**src/rtl/voice_pool_mixer_if.sv**
```systemverilog
// voice_pool_mixer_if: note events, per-voice control/status
// and the mixed sample stream of the voice pool mixer.
interface voice_pool_mixer_if #(
    parameter int NUM_VOICES = 8,
    parameter int DATA_W     = 18,
    parameter int DELAY_W    = 10
);
    logic                         note_on;
    logic                         note_off;
    logic [DELAY_W-1:0]           delay;
    logic [NUM_VOICES-1:0]        voice_prepped;
    logic [NUM_VOICES-1:0]        voice_ready;
    logic [NUM_VOICES*DATA_W-1:0] voice_data;
    logic [NUM_VOICES-1:0]        voice_go;
    logic [NUM_VOICES-1:0]        voice_release;
    logic                         ready;
    logic [DATA_W-1:0]            data_out;
    logic                         busy;
    logic                         dropped;

    modport master (
        output note_on, note_off, delay,
        output voice_prepped, voice_ready, voice_data,
        input  voice_go, voice_release,
        input  ready, data_out, busy, dropped
    );

    modport slave (
        input  note_on, note_off, delay,
        input  voice_prepped, voice_ready, voice_data,
        output voice_go, voice_release,
        output ready, data_out, busy, dropped
    );
endinterface

```
**src/rtl/voice_pool_mixer.sv**
```systemverilog
// voice_pool_mixer: allocates notes to voices, steals the oldest
// voice when full, and outputs a saturated registered mix.
module voice_pool_mixer #(
    parameter int NUM_VOICES    = 8,
    parameter int DATA_W        = 18,
    parameter int DELAY_W       = 10,
    parameter int AGE_W         = 12,
    parameter int STEAL_TIMEOUT = 64
) (
    input logic               clk,
    input logic               reset,
    voice_pool_mixer_if.slave bus
);
    localparam int VI_W  = $clog2(NUM_VOICES);
    localparam int SUM_W = DATA_W + $clog2(NUM_VOICES);
    localparam int CNT_W = $clog2(STEAL_TIMEOUT) + 1;

    typedef enum logic {IDLE, STEAL_WAIT} state_t;

    state_t                state_q, state_d;
    logic [NUM_VOICES-1:0] active_q, active_d;
    logic [DELAY_W-1:0]    tag_q [NUM_VOICES];
    logic [DELAY_W-1:0]    tag_d [NUM_VOICES];
    logic [AGE_W-1:0]      age_q [NUM_VOICES];
    logic [AGE_W-1:0]      age_d [NUM_VOICES];
    logic [DELAY_W-1:0]    pend_q, pend_d;
    logic [VI_W-1:0]       victim_q, victim_d;
    logic [CNT_W-1:0]      cnt_q, cnt_d;
    logic [NUM_VOICES-1:0] go_q, go_d;
    logic [NUM_VOICES-1:0] rel_q, rel_d;
    logic                  dropped_q, dropped_d;
    logic                  ready_q, ready_d;
    logic [DATA_W-1:0]     data_q, data_d;

    logic [NUM_VOICES-1:0] free;
    logic                  found, has_act;
    logic [VI_W-1:0]       pick, old;
    logic [AGE_W-1:0]      best;
    logic signed [SUM_W-1:0]  sum;
    logic [SUM_W-DATA_W:0]    ext;

    // Allocator: ageing, note_off release, allocation and steal FSM
    always_comb begin
        state_d   = state_q;
        active_d  = active_q;
        tag_d     = tag_q;
        age_d     = age_q;
        pend_d    = pend_q;
        victim_d  = victim_q;
        cnt_d     = cnt_q;
        go_d      = '0;
        rel_d     = '0;
        dropped_d = 1'b0;
        found     = 1'b0;
        pick      = '0;
        has_act   = 1'b0;
        old       = '0;
        best      = '0;

        for (int i = 0; i < NUM_VOICES; i++) begin
            if (active_q[i] && age_q[i] != '1)
                age_d[i] = age_q[i] + AGE_W'(1);
        end

        if (bus.note_off) begin
            for (int i = 0; i < NUM_VOICES; i++) begin
                if (active_q[i] && tag_q[i] == bus.delay) begin
                    rel_d[i]    = 1'b1;
                    active_d[i] = 1'b0;
                end
            end
        end

        // A voice released this cycle must not be re-used this cycle
        free = bus.voice_prepped & ~active_d & ~rel_d;
        for (int i = 0; i < NUM_VOICES; i++) begin
            if (free[i] && !found) begin
                found = 1'b1;
                pick  = VI_W'(i);
            end
        end
        for (int i = 0; i < NUM_VOICES; i++) begin
            if (active_d[i] && (!has_act || age_q[i] > best)) begin
                has_act = 1'b1;
                old     = VI_W'(i);
                best    = age_q[i];
            end
        end

        unique case (state_q)
            IDLE: begin
                if (bus.note_on) begin
                    if (found) begin
                        go_d[pick]     = 1'b1;
                        active_d[pick] = 1'b1;
                        tag_d[pick]    = bus.delay;
                        age_d[pick]    = '0;
                    end else if (has_act) begin
                        // Victim leaves the mix now; it returns on go
                        rel_d[old]    = 1'b1;
                        active_d[old] = 1'b0;
                        victim_d      = old;
                        pend_d        = bus.delay;
                        cnt_d         = '0;
                        state_d       = STEAL_WAIT;
                    end else begin
                        dropped_d = 1'b1;
                    end
                end
            end
            STEAL_WAIT: begin
                if (bus.note_on)
                    dropped_d = 1'b1;
                if (bus.note_off && bus.delay == pend_q) begin
                    state_d = IDLE;
                end else if (bus.voice_prepped[victim_q]) begin
                    go_d[victim_q]     = 1'b1;
                    active_d[victim_q] = 1'b1;
                    tag_d[victim_q]    = pend_q;
                    age_d[victim_q]    = '0;
                    state_d            = IDLE;
                end else if (cnt_q == CNT_W'(STEAL_TIMEOUT - 1)) begin
                    dropped_d          = 1'b1;
                    active_d[victim_q] = 1'b0;
                    state_d            = IDLE;
                end else begin
                    cnt_d = cnt_q + CNT_W'(1);
                end
            end
            default: state_d = IDLE;
        endcase
    end

    // Allocator state and control pulse registers
    always_ff @(posedge clk) begin
        if (reset) begin
            state_q   <= IDLE;
            active_q  <= '0;
            pend_q    <= '0;
            victim_q  <= '0;
            cnt_q     <= '0;
            go_q      <= '0;
            rel_q     <= '0;
            dropped_q <= 1'b0;
            for (int i = 0; i < NUM_VOICES; i++) begin
                tag_q[i] <= '0;
                age_q[i] <= '0;
            end
        end else begin
            state_q   <= state_d;
            active_q  <= active_d;
            pend_q    <= pend_d;
            victim_q  <= victim_d;
            cnt_q     <= cnt_d;
            go_q      <= go_d;
            rel_q     <= rel_d;
            dropped_q <= dropped_d;
            for (int i = 0; i < NUM_VOICES; i++) begin
                tag_q[i] <= tag_d[i];
                age_q[i] <= age_d[i];
            end
        end
    end

    // Mixer: widened signed sum of contributing voices, then clamp
    always_comb begin
        sum     = '0;
        ready_d = 1'b0;
        for (int i = 0; i < NUM_VOICES; i++) begin
            if (bus.voice_ready[i] && active_q[i]) begin
                sum = sum + SUM_W'($signed(bus.voice_data[i*DATA_W +: DATA_W]));
                ready_d = 1'b1;
            end
        end
        ext = sum[SUM_W-1:DATA_W-1];
        if (ext == '0 || ext == '1)
            data_d = sum[DATA_W-1:0];
        else if (sum[SUM_W-1])
            data_d = {1'b1, {(DATA_W-1){1'b0}}};
        else
            data_d = {1'b0, {(DATA_W-1){1'b1}}};
    end

    // Mixer output register
    always_ff @(posedge clk) begin
        if (reset) begin
            ready_q <= 1'b0;
            data_q  <= '0;
        end else begin
            ready_q <= ready_d;
            data_q  <= data_d;
        end
    end

    assign bus.voice_go      = go_q;
    assign bus.voice_release = rel_q;
    assign bus.dropped       = dropped_q;
    assign bus.busy          = (state_q == STEAL_WAIT);
    assign bus.ready         = ready_q;
    assign bus.data_out      = data_q;
endmodule
```
**src/flat_wrapper.sv**
```systemverilog
// flat-port wrapper written by rule: the top's interface ports become plain ports
module voice_pool_mixer_flat 
#(
    parameter int NUM_VOICES    = 8,
    parameter int DATA_W        = 18,
    parameter int DELAY_W       = 10,
    parameter int AGE_W         = 12,
    parameter int STEAL_TIMEOUT = 64
)
  (clk, reset, bus_note_on, bus_note_off, bus_delay, bus_voice_prepped, bus_voice_ready, bus_voice_data, bus_voice_go, bus_voice_release, bus_ready, bus_data_out, bus_busy, bus_dropped);
  voice_pool_mixer_if #(.NUM_VOICES(NUM_VOICES), .DATA_W(DATA_W), .DELAY_W(DELAY_W)) bus_i ();
  input logic clk;
  input logic reset;
  input wire logic [$bits(bus_i.note_on)-1:0] bus_note_on;
  input wire logic [$bits(bus_i.note_off)-1:0] bus_note_off;
  input wire logic [$bits(bus_i.delay)-1:0] bus_delay;
  input wire logic [$bits(bus_i.voice_prepped)-1:0] bus_voice_prepped;
  input wire logic [$bits(bus_i.voice_ready)-1:0] bus_voice_ready;
  input wire logic [$bits(bus_i.voice_data)-1:0] bus_voice_data;
  output wire logic [$bits(bus_i.voice_go)-1:0] bus_voice_go;
  output wire logic [$bits(bus_i.voice_release)-1:0] bus_voice_release;
  output wire logic [$bits(bus_i.ready)-1:0] bus_ready;
  output wire logic [$bits(bus_i.data_out)-1:0] bus_data_out;
  output wire logic [$bits(bus_i.busy)-1:0] bus_busy;
  output wire logic [$bits(bus_i.dropped)-1:0] bus_dropped;
  assign bus_i.note_on = bus_note_on;
  assign bus_i.note_off = bus_note_off;
  assign bus_i.delay = bus_delay;
  assign bus_i.voice_prepped = bus_voice_prepped;
  assign bus_i.voice_ready = bus_voice_ready;
  assign bus_i.voice_data = bus_voice_data;
  assign bus_voice_go = bus_i.voice_go;
  assign bus_voice_release = bus_i.voice_release;
  assign bus_ready = bus_i.ready;
  assign bus_data_out = bus_i.data_out;
  assign bus_busy = bus_i.busy;
  assign bus_dropped = bus_i.dropped;
  voice_pool_mixer #(.NUM_VOICES(NUM_VOICES), .DATA_W(DATA_W), .DELAY_W(DELAY_W), .AGE_W(AGE_W), .STEAL_TIMEOUT(STEAL_TIMEOUT)) u_core (.clk(clk), .reset(reset), .bus(bus_i));
endmodule
```
**config.mk**
```make
export PLATFORM = asap7
export DESIGN_NAME = voice_pool_mixer_flat
export DESIGN_NICKNAME = d
export VERILOG_FILES = /design/src/rtl/voice_pool_mixer_if.sv /design/src/rtl/voice_pool_mixer.sv /design/src/flat_wrapper.sv
export SDC_FILE = /design/constraint.sdc
export NUM_CORES = 1
export LEC_CHECK = 0
export BUFFER_PORTS_ARGS = -buffer_cell BUFx4_ASAP7_75t_R
export CORE_MARGIN = 1
export CORE_UTILIZATION = 30
export CORNER = TC
export DETAILED_ROUTE_END_ITERATION = 8
export PLACE_DENSITY = 0.5
export SLEW_MARGIN = 20
export SYNTH_ARGS = -nofsm -noshare
export SYNTH_HDL_FRONTEND = slang
export SYNTH_SLANG_ARGS = --single-unit
```
**constraint.sdc**
```tcl
# times in ps, capacitances in fF
create_clock -name clk -period 1730 [get_ports clk]
set_input_delay 259.5 -clock clk [delete_from_list [all_inputs] [get_ports clk]]
set_output_delay 259.5 -clock clk [all_outputs]
set_load 1 [all_outputs]
```
==> Yosys cells after proc, flatten, opt, wreduce, memory -nomap -nowiden <==
Cells that the tools add are included.
{ "word_totals": {"reg_bits": 241, "input_bits": 174} }
{ "classes": {"n_addsub": 16, "magnitude_cmp": 17, "n_eq_ne": 27, "n_mux": 147, "bitwise": 19, "n_reduce_logical": 70} }
{ "op_table": {"columns": ["op", "n"], "rows": [
  ["$mux W96", 4],
  ["$mux W80", 4],
  ["$mux W12", 17],
  ["$and A96 B96 Y96", 2],
  ["$not A96 Y96", 2],
  ["$pmux W96 S2", 1],
  ["$mux W21", 8],
  ["$bwmux W80", 2],
  ["$pmux W80 S2", 1],
  ["$add A21 B18 Y21", 7],
  ["$mux W8", 16],
  ["$add A12 B1 Y12 const B", 8],
  ["$ne A12 B12 Y1 const B", 8],
  ["$eq A10 B10 Y1", 9],
  ["$gt A12 B12 Y1", 7],
  ["$demux W12 S3", 2],
  ["$demux W10 S3", 2],
  ["$mux W1", 59],
  ["$logic_and A1 B1 Y1", 44],
  ["$mux W7", 6],
  ["$mux W18", 2],
  ["$and A8 B8 Y8", 4],
  ["$not A8 Y8", 4],
  ["$pmux W8 S2", 2],
  ["other kinds (24)", 75]
]} }

==> Logic depth before layout (Yosys ltp) <==
Gate-level depths: netlist of the first run.
{ "logic_depth": {"ltp_word": 43, "depth_mapped": 61, "mapped_depth_nobuf": 56} }

==> Least setup slack after synthesis of the first run <==
No wires, ideal clock.
{ "synth_path": {"path_type": "input -> register", "start": "input port bus_delay[0]", "end": "register u_core.rel_q[0] (netlist: u_core.bus.voice_release[0])", "setup_time_ps": 21.6, "arrival_time_ps": 1871.6, "required_ps": 1708.4, "setup_slack_ps": -163.2, "path_stages": 49, "path_buffers": 7, "cell_sequence": "BUFx3 > XNOR2x2 > OR3x2 > OA31x2 > OA22x2 > OA211x2 > OA211x2 > AOI211x1 > BUFx6f > OR3x1 > AO21x1 > AND4x1 > AND4x1 > AO221x2 > OAI21x1 > BUFx6f > BUFx4f > OA211x2 > [13 not listed] > AND4x1 > BUFx6f > NOR2x2 > BUFx3 > AO21x2 > OA22x2 > AND5x1 > AO31x2 > AOI21x1 > BUFx6f > OR3x1 > OA211x2 > AOI221x1 > AND4x1 > AOI221x1 > AND2x4 > OR5x1 > AOI21x1"} }
{ "synth_via": {"elab_chain_len": 42, "elab_cells_between_ends": 120} }
{ "synth_rtl": {"columns": ["element", "line_no", "text"], "rows": [
  ["from (decl)", "flat_wrapper.sv:16", "input wire logic [$bits(bus_i.delay)-1:0] bus_delay;"],
  ["$eq A10 B10 Y1", "voice_pool_mixer.sv:67", "if (active_q[i] && tag_q[i] == bus.delay) begin"],
  ["$logic_and A1 B1 Y1", "voice_pool_mixer.sv:67", null],
  ["$mux W1", "voice_pool_mixer.sv:67", null],
  ["$mux W8", "voice_pool_mixer.sv:65", "if (bus.note_off) begin"],
  ["$mux W12 / $mux W1 (equally long branches)", "voice_pool_mixer.sv:83", "if (active_d[i] && (!has_act || age_q[i] > best)) begin"],
  ["$gt A12 B12 Y1 / $logic_not A1 Y1 (equally long branches)", "voice_pool_mixer.sv:83", null],
  ["$logic_or A1 B1 Y1", "voice_pool_mixer.sv:83", null],
  ["$logic_and A1 B1 Y1", "voice_pool_mixer.sv:83", null],
  ["[26 not listed]", null, null],
  ["$logic_and A1 B1 Y1 (not written as such)", "voice_pool_mixer.sv:100", "rel_d[old] = 1'b1;"],
  ["$mux W1 (not written as such)", "voice_pool_mixer.sv:100", null],
  ["$demux W1 S3", "voice_pool_mixer.sv:100", null],
  ["$or A8 B8 Y8 (no source line)", null, null],
  ["$mux W8", "voice_pool_mixer.sv:98", "end else if (has_act) begin"],
  ["$mux W8", "voice_pool_mixer.sv:93", "if (found) begin"],
  ["$mux W8", "voice_pool_mixer.sv:92", "if (bus.note_on) begin"],
  ["$mux W8 (*)", "voice_pool_mixer.sv:90", "unique case (state_q)"],
  ["to (signal assigned)", "voice_pool_mixer.sv:156", "rel_q <= rel_d;"],
  ["to (decl)", "voice_pool_mixer.sv:30", "logic [NUM_VOICES-1:0] rel_q, rel_d;"]
]} }
Every way passes the cells marked *; elsewhere a longest branch is shown, timed or not.
A chain may end at the register's enable or synchronous reset.

==> Worst setup path after layout of the first run <==
{ "layout_path": {"start": "input port bus_delay[9]", "end": "register u_core.rel_q[0] (netlist: u_core.bus.voice_release[0])"} }
Same word-level chain as after synthesis.

==> results by group, run 1 <==
Outcome
  • Status: finished with violations
  • Failing checks: negative setup slack

Cells and area
  • Most frequent cells in the layout: BUFx3 (371), NAND2x1 (310), INVx1 (274), DFFHQNx1 (240), BUFx4 (204)
  • # fillers: 5700
  • Share of cells above drive strength 1: 45.97%
  • Post-route cell area: 408.9 sq um
  • Multi-input gate area: 252.8 sq um
  • Commonest non-fill, non-tap cell in the layout: BUFx3
  • Final non-filler cell total: 3672
  • Layout area overhead: 17.43%
  • Inserted Diodes: 0
  • Net count, final: 3575
  • Reg area: 70.29 sq um

GRT
  • GRT overflow: 0
  • Wire length of the first global-routing pass: 14500 microns
  • Number of global-route vias before repair: 25035
  • Pin count of the biggest net entering global routing: between 80 and 90
  • Overall Global Routing Usage: ~8.8%

Clock tree
  • CTS tree: done
  • Clk buf depth: 3
  • Sink Count: 241
  • Clk root buf: BUFx8
  • Clk Latency, worst-skew pair: 92 ps
  • CTS buffer count: 17
  • Clk slew on worst S/H paths: 16 ps
  • H-tree Lvls: 1

Logic synthesis
  • Synth Net Count: 3132
  • Yosys warns: 1
  • Gate Count Post-Synth: 2905
  • Syn Area/Cell: about 0.12 sq um
  • Yosys cell types: 50
  • Sequential fraction of the synthesis area: 20.18%
  • FFs w/ async S/R, synth: 0%
  • Synth Flop Type: DFFHQNx1
  • Synth Register Bits: 241
  • Netlist Area Pre-Place: around 350 sq um

Die
  • Die Ht: 36.07 microns
  • Die W: 36.07 microns
  • Number of cell rows: ~130
  • Die area: 0.001301 sq mm
  • Initial core utilization: a little under a third
  • Core Area: 0.001148 sq mm
  • Io pins: 211

Power
  • Power per cell area: 1344 mW/mm^2
  • Static leakage: about 430 nW
  • Worst VDD drop: 0.6388 mV
  • Total power: 0.5497 mW

Detailed routing
  • Residual DRC count: 0
  • Vias per cell: 7.679
  • WL/cell: 2.686 microns
  • WL final: 9864 microns
  • DR iter-0 viols: 625
  • ANT nets after route: 0
  • First drt pass iteration count: 4
  • Vias: between 20000 and 30000

Critical path
  • Crit path capture: u_core.bus.voice_release[0]
  • CP max-delay cell: OR5x1
  • CP Class: in -> reg
  • Worst EP arrival: 1888 ps
  • Most used cell along the critical path: BUFx3
  • Crit path depth: 52
  • Critical Path Sink Type: flop
  • Reg2Reg Setup Slack: 17 ps
  • Worst-path maximum fanout: 8
  • Reg2reg start: u_core.tag_q[71]
  • Reg2Reg Depth: 50
  • Bufs and invs on worst path: 10
  • Delay-heaviest family, CP: compound AO/OA/AOI/OAI gates
  • RR Endpoint: u_core.bus.voice_release[0]
  • Worst path required time: 1798 ps
  • Crit path launch: bus_delay[9]
  • CP max stage delay: 50 ps
  • CP startpoint kind: primary input

Place
  • Port bufs: 210
  • Global placer's final weighted congestion: 0.5757
  • DPL Wire Length: 7675 microns
  • Placed cell area: 396.7 sq um
  • Placed insts: around 3600

Hold path
  • Hold crit path type: reg -> reg

STA
  • Slew Limit Fails: 0
  • Final hold slack: 66.74 ps
  • RSZ-0062 raised after global routing: true
  • Least-Margin Pin Slew: around 240 ps
  • Achievable Freq: 549.3 MHz
  • Setup Viol. Count Final: 32
  • Setup ws final: -90.58 ps
  • Tmin final: about 1800 ps
  • Setup Skew: 11.71 ps
  • Setup TNS after final layout: -1466 ps
  • Slew Limit Headroom: 25.69%
  • Period utilization: 105.2%
  • Final-report hold violation count: 0

Run
  • Max cap viols: 0
==> registers in the layout, indices dropped and copies added, names as in the netlist, 3 cells and up <==
signal                    cells
u_core.age_q                 96
u_core.tag_q                 80
u_core.bus.data_out          18
u_core.pend_q                10
u_core.active_q               8
u_core.bus.voice_go           8
u_core.bus.voice_release      8
u_core.cnt_q                  7
u_core.victim_q               3
==> per-layer routing <==
layer  vias up  global-route usage, %  wire, microns
M1       10994                      -              -
M2       15689                  21.64           4213
M3        1299                  17.58           4696
M4         217                  1.747            651
M5           0                  1.580            302
M6           0                      0              0
M7           -                      0              0
==> worst min path at each step <==
| stage | from | to | slack [ps] | cells past startpoint |
|---|---|---|---|---|
| 3_3_place_gp | u_core.cnt_q[6] | u_core.cnt_q[6] | 66 | 2 |
| 2_1_floorplan | u_core.age_q[95] | u_core.age_q[95] | 59 | 1 |
| 6_report | u_core.cnt_q[6] | u_core.cnt_q[6] | 67 | 2 |
| 4_1_cts | u_core.cnt_q[6] | u_core.cnt_q[6] | 67 | 2 |
| 5_1_grt | u_core.cnt_q[6] | u_core.cnt_q[6] | 69 | 2 |
| 3_5_place_dp | u_core.cnt_q[6] | u_core.cnt_q[6] | 67 | 2 |
==> through the flow <==
step                worst slack, ps  utilization [%]
floorplan                    -159.6                -
CTS                          -75.85            35.50
detailed placement           -203.2            34.55
global route                 -121.7            35.62
finish                       -90.58            35.62
global placement             -184.4            34.53
==> layout make-up <==
class	instances	share of cell area, %
inverter	278	2.988
tap	313	2.232
clock buffer	27	1.533
multi-input combinational	2204	61.82
sequential	241	17.19
clock inverter	3	0.07131
timing repair buffer	606	14.17
==> synthesized netlist by cell type (82+ instances only) <==
| library cell | n | area, sq um |
|---|---|---|
| NAND2x1 | 313 | 27.38 |
| INVx1 | 278 | 12.16 |
| DFFHQNx1 | 241 | 70.28 |
| AND3x1 | 162 | 14.17 |
| BUFx2 | 161 | 11.74 |
| AO21x1 | 148 | 12.95 |
| XOR2x2 | 144 | 23.09 |
| XNOR2x2 | 143 | 22.93 |
| OA211x2 | 132 | 15.40 |
| MAJx2 | 130 | 17.06 |
| AO32x1 | 113 | 13.18 |
| OA21x2 | 113 | 11.53 |
| OR3x1 | 106 | 9.273 |
| AND2x2 | 99 | 8.661 |
| NOR2x1 | 83 | 7.261 |
| OR2x2 | 82 | 7.173 |
==> tightest hold or removal path, cell delays in order, from the launching register on <==
cell and delay (ps):
DFFHQNx1 55, OR3x1 18, INVx1 7
==> logic make-up (layout without fill, tap and decap cells) <==
logic type | count (synthesis) | in the layout | share of synthesized area (%)
simple gates | 978 | 978 | 25.59
xor+xnor | 292 | 292 | 13.47
flops | 241 | 241 | 20.18
buf+inv | 465 | 914 | 7.725
compound gates | 746 | 751 | 25.03
fa+ha+maj | 183 | 183 | 8.006
==> report_power, final <==
group          total, mW  internal, mW  switching (mW)  leakage [nW]
Combinational      0.230         0.126           0.103           371
Sequential         0.180         0.176         0.00456          53.1
Clock              0.140        0.0750          0.0646          9.84
Total              0.550         0.377           0.172           434
==> repair_timing <==
action	4_1_cts	5_1_grt
gates cloned	9	0
setup buffers	21	9
hold buffers	0	0
pin swaps	64	17
resized for setup	28	5
endpoints found under the setup margin	36	37
No activity file was read; power rests on OpenSTA's default activity.
==> run 2, diff against run 1 <==
--- a/config.mk
+++ b/config.mk
@@ -10,7 +10,7 @@
 export CORE_UTILIZATION = 30
 export CORNER = TC
 export DETAILED_ROUTE_END_ITERATION = 8
-export PLACE_DENSITY = 0.5
+export PLACE_DENSITY = 0.53
 export SLEW_MARGIN = 20
 export SYNTH_ARGS = -nofsm -noshare
 export SYNTH_HDL_FRONTEND = slang
==> results by group, run 2 (synthesized netlist as in run 1, its figures left out) <==
Outcome
  • Status: finished with violations
  • Failing checks: negative setup slack

Critical path
  • Critical Path Sink Type: flop
  • Worst EP arrival: 1896 ps (+8 ps)
  • Most used cell along the critical path: OA211x2
  • Worst path required time: 1799 ps (+2 ps)
  • CP Class: in -> reg
  • CP max stage delay: 65 ps (+15 ps)
  • CP max-delay cell: OR5x1
  • Worst-path maximum fanout: 8 (unchanged)
  • CP startpoint kind: primary input

GRT
  • Pin count of the biggest net entering global routing: 104 (+27%)
  • Overall Global Routing Usage: 8.631% (-0.14 points)
  • Wire length of the first global-routing pass: 14330 microns (-1.2%)
  • Number of global-route vias before repair: 25146 (+0.44%)
  • GRT overflow: 0 (unchanged)

Clock tree
  • H-tree Lvls: 1 (unchanged)
  • Clk slew on worst S/H paths: 16 ps (about the same)
  • CTS buffer count: 17 (unchanged)
  • Hold buffers post-CTS: 0 (unchanged)
  • CTS tree: done
  • Sink Count: 241 (unchanged)
  • Clk Latency, worst-skew pair: 94 ps (+2 ps)
  • Clk buf depth: 3 (unchanged)
  • Clk root buf: BUFx8

Run
  • Max cap viols: 0 (unchanged)

STA
  • Least-Margin Pin Slew: 237.6 ps (-0.1877 ps)
  • RSZ-0062 raised after global routing: true
  • Achievable Freq: 547.4 MHz (-0.34%)
  • Slew Limit Headroom: 25.75% (+0.059 points)
  • Tmin final: 1827 ps (+6.268 ps)
  • Period utilization: 105.6% (+0.36 points)
  • Slew Limit Fails: 0 (unchanged)
  • Final-report hold violation count: 0 (unchanged)
  • Setup ws final: -96.84 ps (-6.268 ps)
  • Setup Skew: 13.51 ps (+1.796 ps)
  • Final hold slack: 67.31 ps (+0.5672 ps)
  • Setup TNS after final layout: -1736 ps (-270.0 ps)
  • Setup Viol. Count Final: 36 (+13%)

Detailed routing
  • ANT nets after route: 0 (unchanged)
  • WL/cell: 2.649 microns (-1.4%)
  • DRT M2 WL: 4004 microns (-5.0%)
  • WL final: 9717 microns (-1.5%)
  • Vias per cell: 7.694 (+0.19%)
  • First drt pass iteration count: 4 (unchanged)
  • Residual DRC count: 0 (unchanged)
  • Vias: 28223 (+0.085%)
  • M3 WL: 4578 microns (-2.5%)
  • DR iter-0 viols: 596 (-4.6%)
  • WL M4: 725 microns (+11%)

Power
  • Power per cell area: 1370 mW/mm^2 (+1.9%)
  • Worst VDD drop: 0.6029 mV (-5.6%)
  • Static leakage: 436.5 nW (+0.55%)

Hold path
  • Hold crit path type: reg -> reg

Cells and area
  • Layout area overhead: 17.71%
  • Top reg by flops: u_core.age_q
  • Max reg flops: 96 (unchanged)
  • Most frequent cells in the layout: BUFx3 (359), NAND2x1 (308), INVx1 (273), DFFHQNx1 (240), BUFx4 (204)
  • # fillers: 5668 (-0.56%)
  • Commonest non-fill, non-tap cell in the layout: BUFx3
  • Final non-filler cell total: 3668 (-0.11%)
  • Net count, final: 3572 (-0.084%)
  • Share of cells above drive strength 1: 46.02% (+0.055 points)
  • Inserted Diodes: 0 (unchanged)

Place
  • Global placer's final weighted congestion: 0.5717 (-0.69%)
  • Port bufs: 210 (unchanged)
  • DPL Wire Length: 7516 microns (-2.1%)
  • Dpl ws: -199.0 ps (+4.206 ps)
  • Placed insts: 3594 (-0.19%)

Die
  • Io pins: 211 (unchanged)
  • Die Ht: 36.07 microns (unchanged)
  • Initial core utilization: 30.33% (unchanged)
  • Number of cell rows: 125 (unchanged)
  • Core Area: 0.001148 sq mm (unchanged)
  • Die area: 0.001301 sq mm (unchanged)
  • Die W: 36.07 microns (unchanged)
run 2: stage by stage:
stage          util [%]  total power, mW  area, sq um
2_1_floorplan         -           0.3461        349.3
3_3_place_gp      34.51           0.4081        396.3
3_5_place_dp      34.54           0.4086        396.6
4_1_cts           35.55           0.5630        408.2
5_1_grt           35.70           0.5785        409.9
6_report          35.70           0.5614        409.9
run 2: worst paths after layout:
kind	startpoint	endpoint	slack [ps]	depth (start not counted)
setup reg to reg	u_core.tag_q[73]	u_core.bus.voice_release[0]	15	50
setup / recovery	bus_delay[1]	u_core.bus.voice_release[0]	-97	51
hold reg to reg	u_core.cnt_q[6]	u_core.cnt_q[6]	67	2
hold / removal	u_core.cnt_q[6]	u_core.cnt_q[6]	67	2
run 2: where the power goes:
group | switching (mW) | internal (mW) | total [mW]
registers | 0.00431 | 0.175 | 0.180
logic | 0.104 | 0.127 | 0.231
clock network | 0.0667 | 0.0838 | 0.151
total | 0.175 | 0.386 | 0.561
run 2: final cells by class:
| type | instances | area (sq um) | share of cell area [%] |
|---|---|---|---|
| multi-input cells | 2203 | 252.8 | 61.67 |
| flip-flops and latches | 241 | 70.29 | 17.15 |
| repair buffers | 604 | 58.25 | 14.21 |
| inverters | 278 | 12.23 | 2.984 |
| well taps | 313 | 9.127 | 2.227 |
| clock buffers | 24 | 6.736 | 1.643 |
| clock inverters | 5 | 0.4666 | 0.1138 |
run 2: critical path, delay by kind of cell:
| kind | cells | cell delay [ps] |
|---|---|---|
| compound gates | 28 | 917 |
| xor+xnor | 1 | 32 |
| fa+ha+maj | 1 | 29 |
| buf+inv | 9 | 200 |
| simple gates | 12 | 447 |
run 2: repair_timing:
action,in CTS,in global routing
endpoints found under the setup margin,36,37
setup buffers,25,11
pin swaps,65,67
resized for setup,27,11
endpoints found under the hold margin,0,0
gates cloned,9,0
run 2: metal layers:
layer / up-vias / track usage (%)
M7: - / 0
M3: 1343 / 17.19
M5: 2 / 2.110
M2: 15660 / 20.87
M6: 0 / 0
M1: 10983 / -
M4: 235 / 1.771
==> run 3, diff against run 2 <==
--- a/config.mk
+++ b/config.mk
@@ -9,9 +9,11 @@
 export CORE_MARGIN = 1
 export CORE_UTILIZATION = 30
 export CORNER = TC
+export CTS_BUF_LIST = BUFx2_ASAP7_75t_R
 export DETAILED_ROUTE_END_ITERATION = 8
 export PLACE_DENSITY = 0.53
 export SLEW_MARGIN = 20
 export SYNTH_ARGS = -nofsm -noshare
 export SYNTH_HDL_FRONTEND = slang
 export SYNTH_SLANG_ARGS = --single-unit
+export TNS_END_PERCENT = 5
==> results by group, run 3 (synthesized netlist as in run 1, its figures left out) <==
Place
  • DPL Wire Length: 7539 microns (+0.31%)
  • Global placer's final weighted congestion: 0.5850 (+2.3%)
  • Port bufs: 210 (unchanged)

Clock tree
  • Clk root buf: BUFx2
  • H-tree Lvls: 2 (+1)
  • Clk Latency, worst-skew pair: 120 ps (+26 ps)
  • CTS tree: done
  • Sink Count: 241 (unchanged)
  • CTS buffer count: 47 (+30)
  • Clk buf depth: 3 (unchanged)
  • Clk slew on worst S/H paths: 26 ps (+9 ps)

Cells and area
  • Layout area overhead: 15.94%
  • Commonest non-fill, non-tap cell in the layout: BUFx3
  • Most frequent cells in the layout: BUFx3 (330), NAND2x1 (312), INVx1 (277), DFFHQNx1 (240), BUFx4 (210)
  • Net count, final: 3564 (-0.22%)
  • Share of cells above drive strength 1: 45.80% (-0.22 points)
  • Max reg flops: 96 (unchanged)
  • Inserted Diodes: 0 (unchanged)
  • Top reg by flops: u_core.age_q

GRT
  • Pin count of the biggest net entering global routing: 100 (-3.8%)
  • GRT busiest layer: M2
  • M3 Track Usage GR: 16.56% (-0.63 points)
  • Number of global-route vias before repair: 25237 (+0.36%)
  • Wire length of the first global-routing pass: 14290 microns (-0.27%)
  • M4 global-route usage: 1.824% (+0.053 points)
  • GRT M2 Usage: 21.31% (+0.44 points)
  • Overall Global Routing Usage: 8.630% (about the same)
  • GRT overflow: 0 (unchanged)

Die
  • Number of cell rows: 125 (unchanged)
  • Initial core utilization: 30.33% (unchanged)
  • Io pins: 211 (unchanged)
  • Die W: 36.07 microns (unchanged)
  • Die area: 0.001301 sq mm (unchanged)
  • Die Ht: 36.07 microns (unchanged)
  • Core Area: 0.001148 sq mm (unchanged)

Power
  • Worst VDD drop: 0.3173 mV (-47%)
  • Static leakage: 422.3 nW (-3.3%)
  • Internal: 0.3381 mW (-12%)
  • Power per cell area: 1273 mW/mm^2 (-7.1%)
  • Sw Pwr: 0.1754 mW (+0.28%)
  • Clk network pwr share: 21.8% (-5.0 points)
  • Sequential group share of total power: 34.7% (+2.7 points)
  • Switching Share: 34.12% (+3.0 points)
  • Logic pwr share: 43.5% (+2.3 points)
  • Total power: 0.5139 mW (-8.5%)

Detailed routing
  • First drt pass iteration count: 4 (unchanged)
  • ANT nets after route: 0 (unchanged)
  • Residual DRC count: 0 (unchanged)
  • WL final: 9677 microns (-0.41%)
  • Vias: 28317 (+0.33%)
  • WL/cell: 2.625 microns (-0.90%)
  • DR iter-0 viols: 695 (+17%)
  • Vias per cell: 7.682 (-0.16%)

STA
  • Setup Viol. Count Final: 31 (-14%)
  • Setup Skew: 17.18 ps (+3.672 ps)
  • RSZ-0062 raised after global routing: true
  • Setup ws final: -69.45 ps (+27.39 ps)
  • Slew Limit Fails: 0 (unchanged)
  • Slew Limit Headroom: 25.82% (+0.067 points)
  • Tmin final: 1799 ps (-27.39 ps)
  • Final hold slack: 66.31 ps (-0.9955 ps)
  • Period utilization: 104.0% (-1.6 points)
  • Final-report hold violation count: 0 (unchanged)
  • Least-Margin Pin Slew: 237.4 ps (-0.2140 ps)
  • Achievable Freq: 555.7 MHz (+1.5%)

Critical path
  • Critical Path Sink Type: flop
  • CP Class: in -> reg
  • Most used cell along the critical path: AND4x1
  • Worst EP arrival: 1893 ps (-4 ps)
  • Bufs and invs on worst path: 8 (-1)
  • CP startpoint kind: primary input
  • RR Endpoint: u_core.bus.voice_release[0]
  • Worst path required time: 1823 ps (+24 ps)
  • Reg2Reg Depth: 49 (-2.0%)
  • Delay-heaviest family, CP: compound AO/OA/AOI/OAI gates
  • CP max stage delay: 63 ps (-2 ps)
  • Reg2Reg Setup Slack: 19 ps (+4 ps)
  • Worst-path maximum fanout: 13 (+5)
  • CP max-delay cell: OR5x1
  • Reg2reg start: u_core.tag_q[71]

Hold path
  • Hold Path End: u_core.cnt_q[6]
  • Worst hold path startpoint: u_core.cnt_q[6]
  • Worst hold path stage count: 2 (unchanged)
  • Hold crit path type: reg -> reg

Outcome
  • Status: finished with violations
  • Failing checks: negative setup slack

Run
  • Max cap viols: 0 (unchanged)
[run 3: cell count changes in the layout (fill, tap and decap cells not counted), moves of 4 or more]
cell	change
BUFx16f	-14
NAND2x2	-4
BUFx6f	-4
BUFx4	+6
BUFx4f	-6
INVx2	+9
BUFx3	-29
INVx1	+4
NAND2x1	+4
BUFx2	+68
[run 3: through the flow]
stage / util (%) / cell area (sq um) / setup TNS [ps] / std cells / setup WS, ps
floorplan: - / 348.2 / -4992 / 2905 / -163.2
global placement: 34.50 / 396.2 / -5542 / 3592 / -187.7
detailed placement: 34.53 / 396.5 / -5934 / 3594 / -196.0
CTS: 35.14 / 403.4 / -561.4 / 3684 / -48.89
global route: 35.16 / 403.7 / -2446 / 3686 / -95.84
finish: 35.16 / 403.7 / -965.4 / 3686 / -69.45
[run 3: worst max-delay path by stage]
stage / startpoint / end / depth (start not counted)
5_1_grt: bus_delay[1] / u_core.bus.voice_release[0] / 50
3_5_place_dp: bus_delay[7] / u_core.bus.voice_release[2] / 51
6_report: bus_delay[1] / u_core.bus.voice_release[0] / 50
4_1_cts: bus_delay[1] / u_core.bus.voice_release[0] / 50
2_1_floorplan: bus_delay[0] / u_core.bus.voice_release[0] / 49
3_3_place_gp: bus_delay[7] / u_core.bus.voice_release[2] / 51
[run 3: timing repair]
action / in CTS / in global routing
hold endpoints to repair: 0 / 0
setup endpoints to repair: 36 / 36
setup buffers: 5 / 0
hold buffers: 0 / 0
pin swaps: 20 / 4
resized for setup: 3 / 0
[run 3: power by group through the flow]
| stage | sequential, mW | clock [mW] | combinational (mW) |
|---|---|---|---|
| after floorplan | 0.184 | 0 | 0.161 |
| after global placement | 0.186 | 0 | 0.223 |
| after detailed placement | 0.185 | 0 | 0.224 |
| after CTS | 0.178 | 0.115 | 0.224 |
| after global routing | 0.179 | 0.122 | 0.233 |
| final | 0.178 | 0.112 | 0.223 |
[run 3: cell type report]
cell class | count | area (sq um)
clock buffer | 69 | 5.030
clock inverter | 16 | 1.312
fill | 5711 | 744.4
inverter | 278 | 12.17
multi-input combinational | 2199 | 251.1
sequential | 241 | 70.29
tap | 313 | 9.127
timing repair buffer | 570 | 54.68
[run 3: worst reg2reg max path: cells and delay by family (launching register included)]
kind / cells / stage delay (ps)
simple gates: 18 / 673
compound gates: 23 / 728
xor+xnor: 1 / 40
buf+inv: 7 / 177
flops: 1 / 67
[run 3: routing by layer]
layer	vias to the layer above	routed length, microns
M1	10985	-
M2	15678	4096
M3	1365	4441
M4	289	736
M5	0	402
M6	0	0
M7	-	0
